File: src/rtl/pwm_ramp_if.sv
// Register bus between the CPU and the pwm_ramp soft-start block.
// The CPU side drives select, data and strobe; the block returns readback.
interface pwm_ramp_if;
  logic        A;
  logic [31:0] WD;
  logic        WE;
  logic [31:0] RD;

  modport master (
    output A,
    output WD,
    output WE,
    input  RD
  );

  modport slave (
    input  A,
    input  WD,
    input  WE,
    output RD
  );
endinterface

File: src/rtl/pwm_ramp.sv
// Soft-start duty slewer feeding the pwm peripheral write port.
// Moves live duty toward a CPU target one STEP per interval of pwm periods.
module pwm_ramp #(
  parameter int TICK_DIV = 126_351,
  parameter int STEP     = 1
) (
  input  logic       clk,
  input  logic       rst,
  pwm_ramp_if.slave  bus,
  output logic [6:0] duty_wd,
  output logic       duty_we,
  output logic       busy
);

  localparam int TW = (TICK_DIV > 1) ? $clog2(TICK_DIV) : 1;
  localparam logic [TW-1:0] TICK_LAST = TW'(TICK_DIV - 1);
  localparam logic [7:0] STEP8 = 8'(STEP);
  localparam logic [6:0] DUTY_MAX = 7'd100;

  typedef enum logic [1:0] {
    IDLE,
    UP,
    DOWN
  } state_t;

  state_t        state;
  state_t        state_nx;
  logic [TW-1:0] tick_cnt;
  logic          tick;
  logic [7:0]    interval;
  logic [7:0]    int_cnt;
  logic          int_hit;
  logic          int_clr;
  logic          step_en;
  logic [6:0]    target;
  logic [6:0]    cur;
  logic [6:0]    cur_nx;
  logic [6:0]    wd7;
  logic [6:0]    tgt_in;
  logic [7:0]    up_sum;
  logic [7:0]    dn_lim;
  logic [7:0]    dn_val;
  logic [6:0]    up_cur;
  logic [6:0]    dn_cur;
  logic          unused_wd;

  assign unused_wd = &{1'b0, bus.WD[31:8]};

  // Free-running pwm-period tick, independent of bus activity.
  assign tick = (tick_cnt == TICK_LAST);

  always_ff @(posedge clk or posedge rst) begin
    if (rst) begin
      tick_cnt <= '0;
    end else if (tick) begin
      tick_cnt <= '0;
    end else begin
      tick_cnt <= tick_cnt + 1'b1;
    end
  end

  assign wd7    = bus.WD[6:0];
  assign tgt_in = (wd7 > DUTY_MAX) ? DUTY_MAX : wd7;

  always_ff @(posedge clk or posedge rst) begin
    if (rst) begin
      target   <= '0;
      interval <= 8'd1;
    end else if (bus.WE) begin
      if (bus.A) begin
        interval <= bus.WD[7:0];
      end else begin
        target <= tgt_in;
      end
    end
  end

  assign busy   = (state != IDLE) || (cur != target);
  assign bus.RD = bus.A ? {24'b0, interval}
                        : {busy, 24'b0, target};

  // >= rather than == so a shrunk interval mid-ramp cannot stall.
  assign int_hit = (int_cnt >= interval - 8'd1);
  assign step_en = (state != IDLE) &&
                   ((interval == 8'd0) || (tick && int_hit));

  always_ff @(posedge clk or posedge rst) begin
    if (rst) begin
      int_cnt <= '0;
    end else if (int_clr) begin
      int_cnt <= '0;
    end else if ((state != IDLE) && tick && (interval != 8'd0)) begin
      int_cnt <= int_hit ? 8'd0 : int_cnt + 8'd1;
    end
  end

  // 8-bit math keeps the clamp free of wrap at both ends.
  assign up_sum = {1'b0, cur} + STEP8;
  assign dn_lim = {1'b0, target} + STEP8;
  assign dn_val = {1'b0, cur} - STEP8;
  assign up_cur = (up_sum >= {1'b0, target}) ? target : up_sum[6:0];
  assign dn_cur = ({1'b0, cur} <= dn_lim) ? target : dn_val[6:0];

  always_comb begin
    state_nx = state;
    cur_nx   = cur;
    int_clr  = 1'b0;
    unique case (state)
      IDLE: begin
        if (cur != target) begin
          if (interval == 8'd0) begin
            cur_nx = target;
          end else begin
            state_nx = (cur < target) ? UP : DOWN;
            int_clr  = 1'b1;
          end
        end
      end
      UP, DOWN: begin
        if (cur == target) begin
          state_nx = IDLE;
        end else begin
          state_nx = (cur < target) ? UP : DOWN;
          if (step_en) begin
            unique case (1'b1)
              interval == 8'd0: cur_nx = target;
              cur < target:     cur_nx = up_cur;
              default:          cur_nx = dn_cur;
            endcase
          end
        end
      end
      default: state_nx = IDLE;
    endcase
  end

  always_ff @(posedge clk or posedge rst) begin
    if (rst) begin
      state <= IDLE;
      cur   <= '0;
    end else begin
      state <= state_nx;
      cur   <= cur_nx;
    end
  end

  // One-cycle strobe the cycle after cur takes a new value.
  always_ff @(posedge clk or posedge rst) begin
    if (rst) begin
      duty_wd <= '0;
      duty_we <= 1'b0;
    end else begin
      duty_we <= (cur != duty_wd);
      if (cur != duty_wd) begin
        duty_wd <= cur;
      end
    end
  end

endmodule

File: src/flat_wrapper.sv
// flat-port wrapper written by rule: the top's interface ports become plain ports
module pwm_ramp_flat 
#(
  parameter int TICK_DIV = 126_351,
  parameter int STEP     = 1
)
  (clk, rst, duty_wd, duty_we, busy, bus_A, bus_WD, bus_WE, bus_RD);
  pwm_ramp_if bus_i ();
  input  logic clk;
  input  logic rst;
  output logic [6:0] duty_wd;
  output logic duty_we;
  output logic busy;
  input wire logic [$bits(bus_i.A)-1:0] bus_A;
  input wire logic [$bits(bus_i.WD)-1:0] bus_WD;
  input wire logic [$bits(bus_i.WE)-1:0] bus_WE;
  output wire logic [$bits(bus_i.RD)-1:0] bus_RD;
  assign bus_i.A = bus_A;
  assign bus_i.WD = bus_WD;
  assign bus_i.WE = bus_WE;
  assign bus_RD = bus_i.RD;
  pwm_ramp #(.TICK_DIV(TICK_DIV), .STEP(STEP)) u_core (.clk(clk), .rst(rst), .bus(bus_i), .duty_wd(duty_wd), .duty_we(duty_we), .busy(busy));
endmodule
File: config.mk
export PLATFORM = ihp-sg13g2
export DESIGN_NAME = pwm_ramp_flat
export DESIGN_NICKNAME = d
export VERILOG_FILES = /design/src/rtl/pwm_ramp_if.sv /design/src/rtl/pwm_ramp.sv /design/src/flat_wrapper.sv
export SDC_FILE = /design/constraint.sdc
export NUM_CORES = 1
export LEC_CHECK = 0
export ABC_AREA = 1
export BUFFER_PORTS_ARGS = -buffer_cell sg13g2_buf_2
export CAP_MARGIN = 15
export CORE_MARGIN = 22
export CORE_UTILIZATION = 47
export CTS_CLUSTER_SIZE = 8
export DETAILED_ROUTE_END_ITERATION = 10
export MAX_ROUTING_LAYER = Metal4
export PLACE_DENSITY_LB_ADDON = 0.15
export SKIP_CTS_REPAIR_TIMING = 1
export SLEW_MARGIN = 20
export SYNTH_ARGS = -nofsm -noshare
export SYNTH_HDL_FRONTEND = slang
export SYNTH_SLANG_ARGS = --single-unit
File: constraint.sdc
create_clock -name clk -period 1.45 [get_ports clk]
set_input_delay 0.0725 -clock clk [delete_from_list [all_inputs] [get_ports clk]]
set_output_delay 0.0725 -clock clk [all_outputs]
set_load 0.01 [all_outputs]
==> impl_metrics.prom, run 1 <==
# TYPE chip_impl_metric gauge
chip_impl_info{name="status",value="finished with violations"} 1
chip_impl_info{name="violations",value="max-fanout violations, negative setup slack"} 1
chip_impl_metric{name="setup_viol",unit=""} 15
chip_impl_metric{name="num_rows",unit=""} 32
chip_impl_info{name="cts_tree",value="built"} 1
chip_impl_metric{name="reg2reg_setup_slack",unit="ns"} -0.13
chip_impl_metric{name="drt_pre_antenna_iters",unit=""} 4
chip_impl_info{name="layout_common_cells",value="buf_1, nand2_1, nor2_1"} 1
chip_impl_info{name="worstReg2RegEnd",value="u_core.cur[0]"} 1
chip_impl_metric{name="grt_overflow",unit=""} 0
chip_impl_metric{name="fmax",unit="MHz"} 634
chip_impl_metric{name="first_pass_grt_wire_length",unit="mm"} 22.5
chip_impl_metric{name="layoutNonFillerInstCount",unit=""} 732
chip_impl_info{name="worstSetupEndpointType",value="flop"} 1
chip_impl_metric{name="grt_pass1_vias",unit=""} 3860
chip_impl_metric{name="gp_congestion",unit=""} 0.655
chip_impl_info{name="ys.flop_type",value="dfrbpq_1"} 1
chip_impl_metric{name="placement.cell_area",unit="um2"} 8040
chip_impl_info{name="rsz0062_at_grt",value="true"} 1
chip_impl_info{name="synth.largest_area_cell",value="dfrbpq_1"} 1
chip_impl_metric{name="hpwlAfterDp",unit="mm"} 11.1
chip_impl_metric{name="die_height",unit="um"} 168
chip_impl_metric{name="netlist-cell-type-count",unit=""} 33
chip_impl_metric{name="post_synth_instance_area",unit="um2"} 7210
chip_impl_metric{name="power.total",unit="W"} 0.00730
chip_impl_metric{name="wl_metal2",unit="mm"} 7.73
chip_impl_info{name="critical_path.startpoint",value="u_core.target[3]"} 1
chip_impl_metric{name="core",unit="um2"} 14900
chip_impl_metric{name="postRouteWirelength",unit="mm"} 14.2
chip_impl_metric{name="layout-area-overhead-vs-synth",unit="%"} 25.2
chip_impl_info{name="synthTopCellsByArea",value="dfrbpq_1, nand2_1, nor2_1, inv_1, a21oi_1"} 1
chip_impl_metric{name="ioPinCount",unit=""} 77
chip_impl_metric{name="number_of_cells_in_the_design_after_placement",unit=""} 674
chip_impl_metric{name="dieArea",unit="um2"} 28200
chip_impl_metric{name="tapcell.inserted",unit=""} 0
chip_impl_metric{name="grt_antenna_before_repair",unit=""} 0
chip_impl_metric{name="dr_total_vias",unit=""} 3828
chip_impl_metric{name="layout.cell_area.non_filler",unit="um2"} 9020
chip_impl_info{name="setup.worst_path.end",value="u_core.cur[0]"} 1
chip_impl_metric{name="timing.final.hold_violations",unit=""} 0
chip_impl_metric{name="layout_setup_ws",unit="ns"} -0.128
chip_impl_metric{name="worst_r2r_path_depth",unit=""} 13
chip_impl_metric{name="cts-htree-levels",unit=""} 4
chip_impl_metric{name="design.final.nets",unit=""} 755
chip_impl_info{name="crit_type",value="reg2reg"} 1
chip_impl_info{name="topRoutingLayerUsed",value="Metal4"} 1
chip_impl_metric{name="number_of_max_fanout_violations_in_the_final_report",unit=""} 1
chip_impl_metric{name="initial_core_util",unit="%"} 48.3
chip_impl_metric{name="cap_viol_max_count",unit=""} 0
chip_impl_metric{name="post_drt_wl_per_cell",unit="um"} 19.4
chip_impl_info{name="setup.worst_path.start_class",value="flop"} 1
chip_impl_metric{name="tns",unit="ns"} -1.01
chip_impl_metric{name="vdd_ir_drop_max",unit="mV"} 15.6
chip_impl_metric{name="final_layout_size_suffix_gt1_share",unit="%"} 22.0
chip_impl_metric{name="tightestPinTransition",unit="ns"} 0.250
chip_impl_metric{name="detailedRoute.firstIterationViolations",unit=""} 177
chip_impl_metric{name="grtUsageTotal",unit="%"} 9.48
chip_impl_metric{name="total_leakage_power",unit="nW"} 418
chip_impl_info{name="clock-root-buffer",value="buf_4"} 1
chip_impl_metric{name="grt_max_degree",unit=""} 17
chip_impl_metric{name="finalCriticalPeriod",unit="ns"} 1.58
chip_impl_metric{name="detailroute.wirelength.metal4",unit="um"} 370
chip_impl_metric{name="finalCritPeriodShare",unit="%"} 109
chip_impl_metric{name="portBuffers",unit=""} 29
chip_impl_metric{name="crit_fanout",unit=""} 7
chip_impl_metric{name="required",unit="ns"} 1.65
chip_impl_metric{name="drtAntennaViolNets",unit=""} 0
chip_impl_metric{name="skew",unit="ns"} 0.00382
chip_impl_info{name="holdCritPathClass",value="in2reg"} 1
chip_impl_metric{name="avgViaCountPerCell",unit=""} 5.23
chip_impl_metric{name="cts_made_buffers",unit=""} 17
chip_impl_metric{name="dr_wl_metal3",unit="mm"} 6.08
chip_impl_metric{name="fill_cells",unit=""} 845
chip_impl_metric{name="worst_hold_check_slack",unit="ns"} 0.0903
chip_impl_metric{name="synth_top_area_share",unit="%"} 38.7
chip_impl_metric{name="timing.final.max_slew_violations",unit=""} 0
chip_impl_metric{name="drc",unit=""} 0
chip_impl_info{name="r2r-start",value="u_core.target[3]"} 1
chip_impl_metric{name="synthCells",unit=""} 560
chip_impl_metric{name="synth.ff_latch_count",unit=""} 57
chip_impl_metric{name="cts.clk_slew.worst_paths",unit="ns"} 0.03
chip_impl_metric{name="powerDensity",unit="nW/um2"} 808
chip_impl_metric{name="clock_sink_count",unit=""} 57
chip_impl_metric{name="synth.yosys.seq_area_share",unit="%"} 38.7
chip_impl_metric{name="clock_latency",unit="ns"} 0.33
chip_impl_metric{name="die_width",unit="um"} 168
chip_impl_metric{name="antenna-diode-count",unit=""} 0
chip_impl_metric{name="syn-mean-instance-area",unit="um2"} 12.9
chip_impl_metric{name="synth_warnings",unit=""} 1
chip_impl_metric{name="maximum_root_to_sink_buffer_count",unit=""} 2
chip_impl_metric{name="max-slew-margin-rel",unit="%"} 90.0
chip_impl_info{name="layout.cells.most_common",value="buf_1"} 1
chip_impl_metric{name="crit_arrival",unit="ns"} 1.78
## worst min-delay path by stage
stage                         end  cells past startpoint  slack [ns]  startpoint
2_1_floorplan  u_core.interval[0]                      1        0.15   bus_WD[0]
3_3_place_gp   u_core.interval[0]                      2        0.24   bus_WD[0]
3_5_place_dp   u_core.interval[0]                      2        0.25   bus_WD[0]
4_1_cts        u_core.interval[0]                      2       -0.10   bus_WD[0]
5_1_grt        u_core.tick_cnt[1]                      2        0.09         rst
6_report         u_core.target[2]                      4        0.09       bus_A
## stage by stage
step / utilization (%) / worst slack [ns]
2_1_floorplan: - / -0.00615
3_3_place_gp: 53.9 / -0.142
3_5_place_dp: 53.9 / -0.170
4_1_cts: 57.2 / -0.203
5_1_grt: 60.5 / -0.244
6_report: 60.5 / -0.128
## cell usage after synthesis (5+ instances only)
| cell | instances |
|---|---|
| a21oi_1 | 33 |
| buf_8 | 7 |
| nand2_1 | 99 |
| a21oi_2 | 5 |
| nor2_1 | 68 |
| nand2_2 | 17 |
| o21ai_1 | 30 |
| xnor2_1 | 19 |
| buf_4 | 5 |
| nor2_2 | 12 |
| inv_2 | 7 |
| nor2b_1 | 13 |
| inv_1 | 59 |
| dfrbpq_1 | 57 |
| nand4_1 | 7 |
| nor3_1 | 19 |
| nand2b_1 | 7 |
| xor2_1 | 7 |
| buf_1 | 34 |
| nand3_1 | 30 |
| nor4_1 | 6 |
## power breakdown
part           switching [W]  total, W  internal (W)
Clock               0.000514   0.00142      0.000906
Combinational        0.00173   0.00313       0.00140
Sequential          0.000171   0.00275       0.00257
Total                0.00241   0.00730       0.00488
## worst max-delay path, cell delays in order (launching register included)
cell      delay [ns]
dfrbpq_1        0.19
buf_8           0.09
inv_16          0.02
nor3_2          0.09
nand3_1         0.17
nand2_2         0.06
nand3_1         0.11
nor2_2          0.11
nand3_1         0.10
nand2_2         0.07
nand2_2         0.12
o21ai_1         0.16
nand3_1         0.10
a21oi_1         0.08
## metal layers
metal	track usage (%)	up-vias
Metal1	-	2101
Metal2	16.9	1654
Metal3	11.1	73
Metal4	0	0
Metal5	-	-
## state kept, by name, summed over array words and instances, names as in the netlist
| signal | count |
|---|---|
| u_core.state | 2 |
| u_core.duty_wd | 7 |
| u_core.tick_cnt | 17 |
| u_core.cur | 7 |
| u_core.target | 7 |
| u_core.interval | 8 |
| u_core.duty_we | 1 |
| u_core.int_cnt | 8 |
## cells by family after synthesis
group	share of synthesized area, %
other cells	0.101
flops	38.7
simple gates	33.2
mux	0.252
compound gates	9.59
buf+inv	12.9
xor+xnor	5.24
## area by class of cell
cell class,count,area (um2),share of cell area (%)
sequential,57,2810,31.1
inverter,68,446,4.95
clock buffer,25,450,4.99
tie,23,167,1.85
multi-input combinational,385,3580,39.6
timing repair buffer,167,1540,17.0
clock inverter,7,38.1,0.422
No activity file was read; power rests on OpenSTA's default activity.
==> inputs of run 2 (changes only) <==
SETUP_SLACK_MARGIN = 0.5   (was default)
clock period = 1.63 ns   (was 1.45 ns; I/O delays follow)
==> run 2 against run 1 <==
  * The run ends with max-fanout violations unresolved
  * Non-clock buffer count shrank 41
  * Total power shrank 14%
  * Flip-flop and latch count is the same
  * Final area shrank 3.5%
  * Sequential share of layout area increased by 1.2 points
  * Utilization fell by 2.1 points
  * Critical path type unchanged
  * Clock skew increased by 0.0066 ns
  * Highest routed layer unchanged
==> impl_metrics.prom, run 2 (synthesis results as in run 1) <==
# TYPE chip_impl_metric gauge
chip_impl_metric{name="portBuffers",unit=""} 29
chip_impl_info{name="critical-path-slowest-cell",value="o21ai_1"} 1
chip_impl_metric{name="crit_fanout",unit=""} 7
chip_impl_metric{name="worst_r2r_path_depth",unit=""} 15
chip_impl_metric{name="cap_viol_max_count",unit=""} 0
chip_impl_info{name="biggestRegsByFlops",value="u_core.tick_cnt (17), u_core.int_cnt (8), u_core.interval (8)"} 1
chip_impl_metric{name="grt_overflow",unit=""} 0
chip_impl_metric{name="cts.clk_slew.worst_paths",unit="ns"} 0.03
chip_impl_metric{name="core",unit="um2"} 14900
chip_impl_metric{name="maximum_root_to_sink_buffer_count",unit=""} 2
chip_impl_metric{name="finalCritPeriodShare",unit="%"} 96.6
chip_impl_metric{name="timing.final.max_slew_violations",unit=""} 0
chip_impl_metric{name="grt_pass1_vias",unit=""} 3595
chip_impl_metric{name="design.final.nets",unit=""} 714
chip_impl_info{name="layout.cells.most_common",value="nand2_1"} 1
chip_impl_metric{name="drc",unit=""} 0
chip_impl_metric{name="die_height",unit="um"} 168
chip_impl_info{name="topRoutingLayerUsed",value="Metal4"} 1
chip_impl_metric{name="max-slew-margin-rel",unit="%"} 89.7
chip_impl_info{name="status",value="finished with violations"} 1
chip_impl_info{name="violations",value="max-fanout violations"} 1
chip_impl_metric{name="layout_setup_ws",unit="ns"} 0.0552
chip_impl_metric{name="worst_hold_path.num_cells",unit=""} 3
chip_impl_info{name="timing.hold.worst_endpoint",value="u_core.interval[0]"} 1
chip_impl_metric{name="crit_arrival",unit="ns"} 1.79
chip_impl_info{name="clock-root-buffer",value="buf_4"} 1
chip_impl_metric{name="total_leakage_power",unit="nW"} 430
chip_impl_metric{name="tightestPinTransition",unit="ns"} 0.258
chip_impl_info{name="biggest_register",value="u_core.tick_cnt"} 1
chip_impl_metric{name="layout-area-overhead-vs-synth",unit="%"} 20.8
chip_impl_metric{name="clock_latency",unit="ns"} 0.33
chip_impl_metric{name="detailedRoute.firstIterationViolations",unit=""} 170
chip_impl_metric{name="powerDensity",unit="nW/um2"} 722
chip_impl_metric{name="fmax",unit="MHz"} 635
chip_impl_metric{name="post_drt_wl_per_cell",unit="um"} 19.6
chip_impl_info{name="worstReg2RegEnd",value="u_core.cur[4]"} 1
chip_impl_metric{name="drt_pre_antenna_iters",unit=""} 4
chip_impl_metric{name="dieArea",unit="um2"} 28200
chip_impl_metric{name="vdd_ir_drop_max",unit="mV"} 14.3
chip_impl_metric{name="hpwlAfterDp",unit="mm"} 10.5
chip_impl_metric{name="grt_max_degree",unit=""} 17
chip_impl_metric{name="required",unit="ns"} 1.85
chip_impl_metric{name="setup_viol",unit=""} 0
chip_impl_info{name="crit_type",value="reg2reg"} 1
chip_impl_info{name="cts_tree",value="built"} 1
chip_impl_metric{name="num_rows",unit=""} 32
chip_impl_metric{name="finalCriticalPeriod",unit="ns"} 1.57
chip_impl_metric{name="initial_core_util",unit="%"} 48.3
chip_impl_metric{name="detailroute.wirelength.metal4",unit="um"} 306
chip_impl_metric{name="postRouteWirelength",unit="mm"} 13.5
chip_impl_metric{name="ioPinCount",unit=""} 77
chip_impl_metric{name="drtAntennaViolNets",unit=""} 0
chip_impl_metric{name="dr_total_vias",unit=""} 3712
chip_impl_metric{name="clock_sink_count",unit=""} 57
chip_impl_metric{name="detailedPlace.worstSlack",unit="ns"} 0.00704
chip_impl_info{name="cp_top_family",value="simple AND/OR/NAND/NOR gates"} 1
chip_impl_info{name="setup.worst_path.start_class",value="flop"} 1
chip_impl_metric{name="tapcell.inserted",unit=""} 0
chip_impl_info{name="worstSetupEndpointType",value="flop"} 1
chip_impl_metric{name="die_width",unit="um"} 168
chip_impl_metric{name="grtUsageTotal",unit="%"} 8.97
chip_impl_metric{name="cts-htree-levels",unit=""} 4
chip_impl_metric{name="reg2reg_setup_slack",unit="ns"} 0.06
chip_impl_info{name="holdCritPathClass",value="in2reg"} 1
chip_impl_metric{name="avgViaCountPerCell",unit=""} 5.37
chip_impl_info{name="rsz0062_at_grt",value="true"} 1
chip_impl_info{name="cell_by_cell_listing_of_the_critical_path",value="inv_2 -> nand2_2 -> nor2_2 -> nand4_1 -> o21ai_1 -> a21oi_2 -> nor2_2 -> nand2_2 -> nand2_2 -> nand2_2 -> nand2_2 -> nand2_2 -> buf_1 -> a21oi_2 -> a21oi_2"} 1
chip_impl_info{name="cp_common_cell",value="nand2_2"} 1
chip_impl_metric{name="dr_wl_metal3",unit="mm"} 5.88
chip_impl_metric{name="cts_made_buffers",unit=""} 17
chip_impl_metric{name="antenna-diode-count",unit=""} 0
chip_impl_metric{name="final_layout_size_suffix_gt1_share",unit="%"} 24.7
chip_impl_metric{name="skew",unit="ns"} 0.0104
chip_impl_info{name="layout_common_cells",value="nand2_1, buf_1, inv_1"} 1
chip_impl_metric{name="number_of_max_fanout_violations_in_the_final_report",unit=""} 1
chip_impl_metric{name="first_pass_grt_wire_length",unit="mm"} 21.3
chip_impl_info{name="r2r-start",value="u_core.interval[1]"} 1
chip_impl_metric{name="timing.final.hold_violations",unit=""} 0
chip_impl_metric{name="worstPathBufferInverterCount",unit=""} 2
chip_impl_metric{name="grt_antenna_before_repair",unit=""} 0
chip_impl_metric{name="largest_reg_flops",unit=""} 17
chip_impl_metric{name="worst_hold_check_slack",unit="ns"} 0.0609
chip_impl_metric{name="wl_metal2",unit="mm"} 7.33
chip_impl_metric{name="gp_congestion",unit=""} 0.674
chip_impl_info{name="hold_start",value="bus_WE"} 1
chip_impl_metric{name="critical_path.max_stage_delay",unit="ns"} 0.20
-- run 2: changes by cell type in the layout (fill, tap and decap cells not counted), moves of 5 or more --
cell      change
buf_1        -30
buf_2         -7
dfrbpq_1      -5
nor3_1        -7
nor2_2        +8
dfrbpq_2      +5
nor3_2        +7
nor2_1        -8
-- run 2: tightest hold or removal path: stages --
cell and delay, ns:
buf_2 0.06, nand2_1 0.13, o21ai_1 0.08
-- run 2: metal layers --
layer   vias to the layer above  track usage (%)
Metal2                     1621             16.1
Metal4                        0           0.0321
Metal1                     2021                -
Metal3                       70             10.3
Metal5                        -                -
-- run 2: worst max-delay path by stage --
stage	start	depth (start not counted)	endpoint	slack, ns
3_3_place_gp	u_core.cur[1]	13	u_core.cur[5]	0.03
5_1_grt	u_core.interval[1]	16	u_core.cur[4]	-0.06
2_1_floorplan	u_core.target[2]	15	u_core.cur[4]	0.17
4_1_cts	u_core.target[3]	8	bus_RD[31]	-0.04
3_5_place_dp	u_core.target[3]	13	u_core.cur[4]	0.007
6_report	u_core.interval[1]	15	u_core.cur[4]	0.06
-- run 2: where the power goes --
group | switching, W | internal [W]
logic | 0.00149 | 0.00109
registers | 0.000165 | 0.00229
clock network | 0.000441 | 0.000806
-- run 2: layout make-up --
| class | count | area (um2) |
|---|---|---|
| sequential | 57 | 2820 |
| tie | 23 | 167 |
| clock buffer | 25 | 450 |
| clock inverter | 7 | 38.1 |
| multi-input combinational | 385 | 3660 |
| fill | 882 | 6210 |
| inverter | 68 | 443 |
| timing repair buffer | 126 | 1140 |
-- run 2: per-stage QoR --
step	util, %	setup TNS, ns	instances	cell area (um2)	total power (W)
floorplan	-	0	582	7390	0.00424
global placement	50.7	0	618	7570	0.00467
detailed placement	50.7	0	618	7570	0.00471
CTS	54.0	-0.0602	650	8060	0.00598
global route	58.4	-0.416	691	8710	0.00668
finish	58.4	0	691	8710	0.00629
